## src/rtl/matrix_add_seq.sv

```systemverilog
// matrix_add_seq: sequenced element-wise matrix add / subtract / accumulate.
// One matrix row per clock through W shared lane adders; the result is held in
// the CO register bank. Operands and opcode are captured when a command starts,
// so AI/BI may change freely while the command runs.
//
//   state  | meaning
//   -------+-------------------------------------------------------------
//   IDLE   | waiting for start; clr zeroes the result bank
//   RUN    | writing row r_q+1 of CO each cycle; last row raises done
//
// A start seen on the last RUN cycle chains straight into a new command. This
// gives one matrix per H cycles. busy drops for that one cycle so that busy and
// done never overlap.

module matrix_add_seq #(
  parameter int bitlength = 8,
  parameter int H         = 3,
  parameter int W         = 4
) (
  input  logic                      clk,
  input  logic                      rst_n,
  input  logic                      start,
  input  logic [1:0]                op,
  input  logic                      clr,
  input  logic [H*W*bitlength-1:0]  AI,
  input  logic [H*W*bitlength-1:0]  BI,
  output logic [H*W*bitlength-1:0]  CO,
  output logic                      busy,
  output logic                      done
);

  localparam int N   = H * W * bitlength;
  localparam int RWB = W * bitlength;
  localparam int RW  = (H > 1) ? $clog2(H) : 1;
  localparam logic [RW-1:0] LAST_ROW = RW'(H - 1);

  localparam logic [1:0] OP_ADD = 2'b00;
  localparam logic [1:0] OP_SUB = 2'b01;
  localparam logic [1:0] OP_ACC = 2'b10;

  typedef enum logic {S_IDLE, S_RUN} state_t;

  state_t          state_q, state_d;
  logic [RW-1:0]   r_q, r_d;
  logic [1:0]      op_q, op_d;
  logic [N-1:0]    a_q, a_d;
  logic [N-1:0]    b_q, b_d;
  logic [N-1:0]    co_q, co_d;
  logic            busy_q, busy_d;
  logic            done_q, done_d;

  logic [RWB-1:0]  a_row, b_row, c_row, new_row;

  // Select the operand and old-result row addressed by the row counter.
  always_comb begin
    a_row = '0;
    b_row = '0;
    c_row = '0;
    for (int i = 0; i < H; i++) begin
      if (r_q == RW'(i)) begin
        a_row = a_q[i*RWB +: RWB];
        b_row = b_q[i*RWB +: RWB];
        c_row = co_q[i*RWB +: RWB];
      end
    end
  end

  // W shared lane adders; results wrap modulo 2^bitlength. Opcode 11 acts as add.
  always_comb begin
    new_row = '0;
    for (int j = 0; j < W; j++) begin
      case (op_q)
        OP_SUB:  new_row[j*bitlength +: bitlength] =
                   a_row[j*bitlength +: bitlength] - b_row[j*bitlength +: bitlength];
        OP_ACC:  new_row[j*bitlength +: bitlength] =
                   c_row[j*bitlength +: bitlength] + a_row[j*bitlength +: bitlength];
        default: new_row[j*bitlength +: bitlength] =
                   a_row[j*bitlength +: bitlength] + b_row[j*bitlength +: bitlength];
      endcase
    end
  end

  // Next-state logic: command acceptance, row write-back and completion.
  always_comb begin
    state_d = state_q;
    r_d     = r_q;
    op_d    = op_q;
    a_d     = a_q;
    b_d     = b_q;
    co_d    = co_q;
    busy_d  = busy_q;
    done_d  = 1'b0;

    case (state_q)
      S_IDLE: begin
        busy_d = 1'b0;
        if (start) begin
          a_d     = AI;
          b_d     = BI;
          op_d    = op;
          r_d     = '0;
          busy_d  = 1'b1;
          state_d = S_RUN;
        end else if (clr) begin
          co_d = '0;
        end
      end

      S_RUN: begin
        for (int i = 0; i < H; i++) begin
          if (r_q == RW'(i)) begin
            co_d[i*RWB +: RWB] = new_row;
          end
        end
        if (r_q == LAST_ROW) begin
          done_d = 1'b1;
          busy_d = 1'b0;
          r_d    = '0;
          if (start) begin
            a_d     = AI;
            b_d     = BI;
            op_d    = op;
            state_d = S_RUN;
          end else begin
            state_d = S_IDLE;
          end
        end else begin
          r_d    = r_q + 1'b1;
          busy_d = 1'b1;
        end
      end

      default: begin
        state_d = S_IDLE;
        r_d     = '0;
        busy_d  = 1'b0;
      end
    endcase
  end

  // State and datapath registers; reset abandons any command in flight.
  always_ff @(posedge clk or negedge rst_n) begin
    if (!rst_n) begin
      state_q <= S_IDLE;
      r_q     <= '0;
      op_q    <= OP_ADD;
      a_q     <= '0;
      b_q     <= '0;
      co_q    <= '0;
      busy_q  <= 1'b0;
      done_q  <= 1'b0;
    end else begin
      state_q <= state_d;
      r_q     <= r_d;
      op_q    <= op_d;
      a_q     <= a_d;
      b_q     <= b_d;
      co_q    <= co_d;
      busy_q  <= busy_d;
      done_q  <= done_d;
    end
  end

  assign CO   = co_q;
  assign busy = busy_q;
  assign done = done_q;

endmodule

```

## config.mk

```make
export PLATFORM = ihp-sg13g2
export DESIGN_NAME = matrix_add_seq
export DESIGN_NICKNAME = d
export VERILOG_FILES = /design/src/rtl/matrix_add_seq.sv
export SDC_FILE = /design/constraint.sdc
export NUM_CORES = 1
export LEC_CHECK = 0
export BUFFER_PORTS_ARGS = -buffer_cell sg13g2_buf_4
export CAP_MARGIN = 20
export CORE_MARGIN = 17
export CORE_UTILIZATION = 45
export DETAILED_ROUTE_END_ITERATION = 10
export PLACE_DENSITY = 0.74
export SYNTH_ARGS = -nofsm -noshare
export SYNTH_HDL_FRONTEND = slang
export SYNTH_SLANG_ARGS = --single-unit
```

## constraint.sdc

```tcl
create_clock -name clk -period 1.9 [get_ports clk]
set_input_delay 0.285 -clock clk [delete_from_list [all_inputs] [get_ports clk]]
set_output_delay 0.285 -clock clk [all_outputs]
set_load 0.02 [all_outputs]
```

Word level (Yosys, flattened, before mapping):

Cells that the tools add are included.

* register bits after elaboration: 295
* input bits: 198
* output and inout port bits: 98

* add/subtract/negate cells: 13
* eq/ne operators: 10
* muxes and demuxes: 38
* bitwise operators: 1
* reductions and logical operators: 4

Operator list (count)
* 96-bit 2-to-1 mux: 6
* 96-bit case mux with 2 select lines: 3
* 32-bit 2-to-1 mux: 12
* 8-bit adder: 8
* 8-bit case mux with 2 select lines: 4
* 8-bit subtractor: 4
* 3-bit AND reduction: 3
* 2-bit 2-to-1 mux: 4
* 2-bit case mux with 2 select lines: 2
* 2-bit by 1-bit inequality test with 1-bit output, second input constant: 3
* 2-bit inequality test, second input constant: 3
* 1-bit 2-to-1 mux: 5
* 2-bit by 1-bit == test with 1-bit output, second input constant: 2
* 2-bit == test, second input constant: 2
* 1-bit case mux with 2 select lines: 2
* 2-bit by 1-bit adder with 2-bit output, second input constant: 1
* 2-bit logical NOT: 1
* 1-bit inverter: 1

Logic depth before layout (Yosys ltp):

Gate-level depths: netlist of run 1.

* word-level depth: 8
* depth in mapped cells: 19
* depth with buffers taken out: 11

Worst setup path before layout of run 1:

Ideal clock, no wire load.

* path kind: reg-to-reg
* from: register r_q[0]
* to: register co_q[62] (netlist: CO[62])
* setup time: 125 ps
* arrival time: 1947 ps
* required time: 1775 ps
* slack: -173 ps
* stages on the path, launching flop included: 17
* buffers on the path: 5
* cells stage by stage: dfrbpq_1 buf_16 nor2b_2 buf_8 buf_16 a22oi_1 buf_4 or3_1 a21o_1 a221oi_1 o21ai_1 a21oi_2 o21ai_1 a221oi_1 buf_4 xnor2_1 o21ai_1

* cells in the longest elaborated chain, start to end: 8
* elaborated cells on any way between the ends: 20
* classes of those cells: 3 x add/sub; 3 x eq/ne; 12 x mux; 2 x reduce/logical

RTL lines
* from (decl): RTL line 44 `logic [RW-1:0] r_q, r_d;`
* from (signal assigned): RTL line 154 `r_q <= r_d;`
* 2-bit logical NOT: RTL line 60 `if (r_q == RW'(i)) begin`
* 32-bit 2-to-1 mux (3 in series): RTL line 60
* 8-bit adder (tied with other cells): RTL line 78 `a_row[j*bitlength +: bitlength] + b_row[j*bitlength +: bitlength];`
* 8-bit case mux with 2 select lines: RTL line 72 `case (op_q)`
* 32-bit 2-to-1 mux: RTL line 111 `if (r_q == RW'(i)) begin`
* 96-bit case mux with 2 select lines: RTL line 94 `case (state_q)`
* to (signal assigned): RTL line 158 `co_q <= co_d;`
* to (decl): RTL line 48 `logic [N-1:0] co_q, co_d;`

Parallel ways exist; a longest one is shown, timed or not. The select of a mux whose other input is x is not followed.
A chain may end at the register's enable or synchronous reset.

Worst setup path in the final report of run 1:

* from: register r_q[1]
* to: register co_q[94] (netlist: CO[94])

Same word-level chain as after synthesis.

==> results of run 1 <==
[state kept, by name (all words and copies together), names as in the netlist]
signal and flops:
CO 96, a_q 96, b_q 96, op_q 2
r_q 2, busy 1, done 1, state_q 1
[kinds of logic after synthesis]
kind of cell	share of synthesized area, %
AND/OR/NAND/NOR	11.7
AO/OA/AOI/OAI	10.8
multiplexers	18.5
flip-flops	48.4
buffers and inverters	7.65
XOR/XNOR	3.06
[Yosys cell counts (5+ instances only)]
cell type	number	area, um^2
dfrbpq_1	295	14500
mux2_1	274	4970
nand2_1	159	1150
o21ai_1	114	1030
a22oi_1	66	716
buf_2	66	599
a21oi_1	59	535
a221oi_1	44	639
nor2_1	41	298
xnor2_1	41	595
buf_1	39	283
nand3_1	34	308
and2_1	25	227
nor2b_1	22	200
nor3_1	22	200
xor2_1	22	319
buf_4	21	305
mux2_2	20	399
buf_8	19	448
a21o_1	15	191
nand4_1	14	152
nand2b_1	13	118
buf_16	12	544
inv_1	11	59.9
or2_1	8	72.6
or3_1	8	102
a21oi_2	7	102
and3_1	7	88.9
nor4_1	7	76.2
nor2b_2	5	63.5
or3_2	5	72.6
[routing by layer]
layer / vias to the layer above / track usage (%) / wire length, um
Metal1: 7101 / - / -
Metal2: 6782 / 27.4 / 38200
Metal3: 564 / 18.5 / 34300
Metal4: 2 / 0.371 / 3700
Metal5: - / 0 / 32
[metrics by stage]
stage,setup TNS [ps],worst slack (ps),hold WS [ps],utilization (%)
global placement,-25990,-322,289,55.4
floorplan,-1390,-142,281,-
finish,-21070,-475,138,60.4
global route,-40330,-616,99.0,60.4
CTS,-14610,-354,113,59.7
detailed placement,-29820,-372,290,55.4
[what timing repair did]
item                       CTS  global route
pin swaps                   82            75
gates resized for setup     69            58
setup buffers               52            41
setup endpoints to repair  232           247
[how the worst max path moves through the flow]
stage                             from            endpoint  slack (ps)
finish              r_q[1]$_DFFE_PN0P_  CO[94]$_DFFE_PN0P_        -480
global route        r_q[1]$_DFFE_PN0P_  CO[94]$_DFFE_PN0P_        -620
CTS                 r_q[1]$_DFFE_PN0P_  CO[63]$_DFFE_PN0P_        -350
detailed placement  r_q[1]$_DFFE_PN0P_  CO[23]$_DFFE_PN0P_        -370
global placement    r_q[1]$_DFFE_PN0P_  CO[86]$_DFFE_PN0P_        -320
floorplan           r_q[0]$_DFFE_PN0P_  CO[62]$_DFFE_PN0P_        -140
[final cells by class]
| class | count | area [um^2] |
|---|---|---|
| fillers | 3197 | 25800 |
| repair buffers | 818 | 9440 |
| clock buffers | 49 | 2030 |
| flip-flops and latches | 295 | 14500 |
| inverters | 13 | 81.6 |
| clock inverters | 1 | 5.44 |
| multi-input cells | 1060 | 13300 |
[worst register-to-register path, stage delays in order (launching register included)]
cell and delay [ps]:
dfrbpq_2 280, buf_2 130, mux2_2 180, a22oi_1 220, o21ai_1 160, a21o_1 150, a221oi_1 190, o21ai_1 110
buf_2 100, buf_1 80, a21o_1 110, a221oi_1 140, buf_2 150, xnor2_1 160, o21ai_1 110
==> out/results.ini, run 1 <==
[clock_network]
cts_tree=done
max_root_sink_buffers=3
clock_latency_ps=310
numCtsBuffers=46
hold_buffers=0
clkTransAtPathRegs_ps=30
tritoncts_num_sinks=295
clock_tree.root_cell=buf_8
htreeDepth=3

[critical_path]
start_kind=flip-flop
cp-end-kind=flip-flop
critPathKind=reg -> reg
cp_num_buf_inv=4
timing.critical_path.max_delay_family=compound AO/OA/AOI/OAI gates
crit_path_top_delay_cell=dfrbpq_2
cp_max_fo=8
r2r_cells=14
timing.rr.end=CO[94]$_DFFE_PN0P_
cp_data_required_time_ps=2080
timing.rr.start=r_q[1]$_DFFE_PN0P_
timing.critical_path.arrival_ps=2550
timing.critical_path.cells=buf_2, mux2_2, a22oi_1, o21ai_1, a21o_1, a221oi_1, o21ai_1, buf_2, buf_1, a21o_1, a221oi_1, buf_2, xnor2_1, o21ai_1
crit_cells=14
ff2ff_setup_slack_ps=-480
worst_path_largest_cell_delay_ps=280

[yosys]
synth_seq_area_share_pct=48.4
synthesis.yosys.warnings=1
cell_area_after_technology_mapping_um2=29900
yosys_register_bits=295
synthesis.instances=1527
synth.distinct_cells=43
synthesis.area_per_instance_um2=19.6
synth_fp_nets=1725
synth_ff_type=dfrbpq_1

[drt]
drtPass1Iterations=5
postRouteWirelength_um=76300
routedWlPerCell_um=34.1
route.vias.total=14400
postRouteAntennaNets=0
detail_route.iter0.violations=987
detail_route.vias_per_cell=6.46
drt_drc_violations_left=0

[timing]
fmaxAchievable_mhz=421
drv_fanout=0
layout_worst_path_cycle_share_pct=125
hold_viol=0
rsz_0062_raised_after_global_routing=true
finalSetupViolCount=76
finalWorstPathRequiredPeriod_ps=2380
drv_slew=0
fin_worst_skew_ps=14.0
worst_margin_slew_ps=449
final_critical_path_setup_slack_ps=-475
worst_slew_margin_rel_pct=82.1

[outcome]
failed_checks=setup timing
run_status=complete, but fails checks

[final_layout]
post_layout_nonfiller_instances=2236
stdcell_area_um2=39300
areaGrowthSynthToFinish_pct=31.7
layout-drive-gt1-share_pct=27.1
num_antenna_cells=0
mostFrequentLayoutCell=buf_1
layout_common_cells=355 x buf_1, 327 x buf_4, 293 x dfrbpq_1, 274 x mux2_1, 148 x nand2_1
layout.nets=2432

[floorplan]
chipWidth_um=292
fp.coreArea_um2=65200
start_util_pct=45.9
std_cell_rows=67
die-area_um2=85100
die_h_um=292
io_pins=296
floorplan.tapcells=0

[global_routing]
maximum_number_of_pins_on_one_net_before_global_route_repair=9
vias_in_the_first_global_route=14600
grt_pass1_wl_um=111000
overflow=0
antenna_violations_before_repair=1
gr-usage-all-layers_pct=11.3

[place]
post_place_instance_area_um2=36100
port-buffer-count=295
placed_cells=2122
finalWeightedCongestion=0.552
detailedPlacementHpwl_um=61400

[min_path]
hold_path.startpoint=op[0]
worst_hold_path.num_cells=3
hp-class=in -> reg
min_delay_worst_endpoint=op_q[0]$_DFFE_PN0P_

[job]
max-cap-violations=0

Power of run 1 is left out: the tool's default activity adds up to more than one toggle a clock period on the data nets, which glitch-free logic cannot reach.
==> run 2: changes to the inputs <==
CORE_ASPECT_RATIO = 1.4   (was default)
HOLD_SLACK_MARGIN = 0.03   (was default)
==> out/results.ini, run 2 (same netlist as run 1, synthesis figures left out) <==
[outcome]
run_status=complete, but fails checks
failed_checks=setup timing

[critical_path]
worst_path_largest_cell_delay_ps=220  ; -60 ps
timing.critical_path.cells=buf_8, buf_16, mux2_2, a22oi_1, buf_8, buf_8, or3_1, a21o_1, a221oi_1, buf_2, o21ai_1, buf_2, a21o_1, a221oi_1, buf_2, xnor2_1, o21ai_1
cp_max_fo=6  ; -2
start_kind=flip-flop
timing.critical_path.arrival_ps=2550  ; about the same
crit_path_top_delay_cell=dfrbpq_2
cp_data_required_time_ps=2040  ; -40 ps
cp-end-kind=flip-flop
r2r_cells=17  ; +3
critPathKind=reg -> reg

[timing]
drv_fanout=0  ; unchanged
hold_viol=0  ; unchanged
smallest_hold_slack_ps=200  ; +62.2 ps
fmaxAchievable_mhz=415  ; -1.4%
fin_worst_skew_ps=7.26  ; -6.70 ps
worst_slew_margin_rel_pct=87.2  ; +5.1 points
finalSetupViolCount=71  ; -6.6%
layout_worst_path_cycle_share_pct=127  ; +1.7 points
rsz_0062_raised_after_global_routing=true
worst_margin_slew_ps=322  ; -127 ps
drv_slew=0  ; unchanged
finalWorstPathRequiredPeriod_ps=2410  ; +33.0 ps
final_critical_path_setup_slack_ps=-508  ; -33.0 ps

[drt]
routedWlPerCell_um=35.5  ; +4.1%
detail_route.iter0.violations=1231  ; +25%
postRouteAntennaNets=0  ; unchanged
detail_route.vias_per_cell=6.59  ; +2.0%
postRouteWirelength_um=80100  ; +5.0%
route.vias.total=14900  ; +2.9%
drt_drc_violations_left=0  ; unchanged
drtPass1Iterations=5  ; unchanged

[final_layout]
areaGrowthSynthToFinish_pct=32.2
post_layout_nonfiller_instances=2255  ; +0.85%
layout.nets=2451  ; +0.78%
layout_common_cells=375 x buf_1, 317 x buf_4, 293 x dfrbpq_1, 274 x mux2_1, 144 x nand2_1
layout-drive-gt1-share_pct=26.8  ; -0.23 points
mostFrequentLayoutCell=buf_1
num_antenna_cells=0  ; unchanged

[global_routing]
grt_pass1_wl_um=117000  ; +4.7%
gr-usage-all-layers_pct=12.1  ; +0.73 points
maximum_number_of_pins_on_one_net_before_global_route_repair=9  ; unchanged
overflow=0  ; unchanged
vias_in_the_first_global_route=14800  ; +1.0%
antenna_violations_before_repair=0  ; -1

[place]
placed_cells=2155  ; +1.6%
finalWeightedCongestion=0.549  ; -0.65%
detailedPlacementHpwl_um=65200  ; +6.1%
port-buffer-count=295  ; unchanged

[min_path]
hp-class=in -> reg
worst_hold_path.num_cells=3  ; unchanged

[clock_network]
clkTransAtPathRegs_ps=30  ; about the same
clock_tree.root_cell=buf_16
hold_buffers=0  ; unchanged
max_root_sink_buffers=3  ; unchanged
tritoncts_num_sinks=295  ; unchanged
clock_latency_ps=270  ; -40 ps
htreeDepth=3  ; unchanged
cts_tree=done
numCtsBuffers=46  ; unchanged

[floorplan]
fp.coreArea_um2=65800  ; +0.91%
chipWidth_um=252  ; -14%
io_pins=296  ; unchanged
std_cell_rows=80  ; +19%
die-area_um2=85300  ; +0.29%
floorplan.tapcells=0  ; unchanged
die_h_um=339  ; +16%
start_util_pct=45.4  ; -0.41 points

[job]
max-cap-violations=0  ; unchanged

-- run 2: changes by cell type in the layout (fill, tap and decap cells not counted), moves of 4 or more --
| cell | delta |
|---|---|
| nand2_2 | +4 |
| nand2_1 | -4 |
| buf_4 | -10 |
| buf_8 | -20 |
| buf_16 | +10 |
| buf_2 | +19 |
| buf_1 | +20 |
-- run 2: layout make-up --
| type | count | area (um^2) |
|---|---|---|
| multi-input cells | 1060 | 13300 |
| clock buffers | 49 | 2220 |
| repair buffers | 837 | 9400 |
| inverters | 13 | 78.0 |
| fillers | 3230 | 26300 |
| flip-flops and latches | 295 | 14500 |
| clock inverters | 1 | 5.44 |
-- run 2: what timing repair did --
action / 4_1_cts / 5_1_grt
hold endpoints to repair: 0 / 0
pin swaps: 68 / 60
resized for setup: 56 / 41
setup endpoints to repair: 280 / 158
setup buffers: 48 / 18
-- run 2: path summary, 6_finish.rpt --
check	from	end	slack [ps]
min in group asynchronous	rst_n	a_q[84]$_DFFE_PN0P_	380
min reg2reg	CO[33]$_DFFE_PN0P_	CO[33]$_DFFE_PN0P_	300
min	op[0]	op_q[0]$_DFFE_PN0P_	200
max	r_q[1]$_DFFE_PN0P_	CO[94]$_DFFE_PN0P_	-510
max reg2reg	r_q[1]$_DFFE_PN0P_	CO[94]$_DFFE_PN0P_	-510
max in group asynchronous	rst_n	b_q[85]$_DFFE_PN0P_	1000
-- run 2: metal layers --
metal | routed length (um) | GRT usage [%] | vias up | share of wire (%)
Metal5 | 16 | 0 | - | 0.020
Metal4 | 6540 | 1.23 | 4 | 8.2
Metal2 | 42400 | 31.6 | 6909 | 53
Metal3 | 31100 | 16.8 | 779 | 39
Metal1 | - | - | 7174 | -
-- run 2: critical path: cells and delay by family, from the launching register on --
kind / cells / cell delay [ps]
AND/OR/NAND/NOR: 1 / 160
flip-flops: 1 / 220
AO/OA/AOI/OAI: 7 / 890
XOR/XNOR: 1 / 150
buffers and inverters: 7 / 730
multiplexers: 1 / 140
-- run 2: stage by stage --
| stage | area [um^2] | TNS [ps] | utilization [%] | setup slack, ps |
|---|---|---|---|---|
| 5_1_grt | 39500 | -29590 | 60.0 | -631 |
| 4_1_cts | 39200 | -17270 | 59.6 | -425 |
| 2_1_floorplan | 30000 | -1390 | - | -142 |
| 3_5_place_dp | 36300 | -71990 | 55.2 | -626 |
| 6_report | 39500 | -21590 | 60.0 | -508 |
| 3_3_place_gp | 36300 | -16810 | 55.2 | -420 |
Power of run 2 is left out for the same reason.
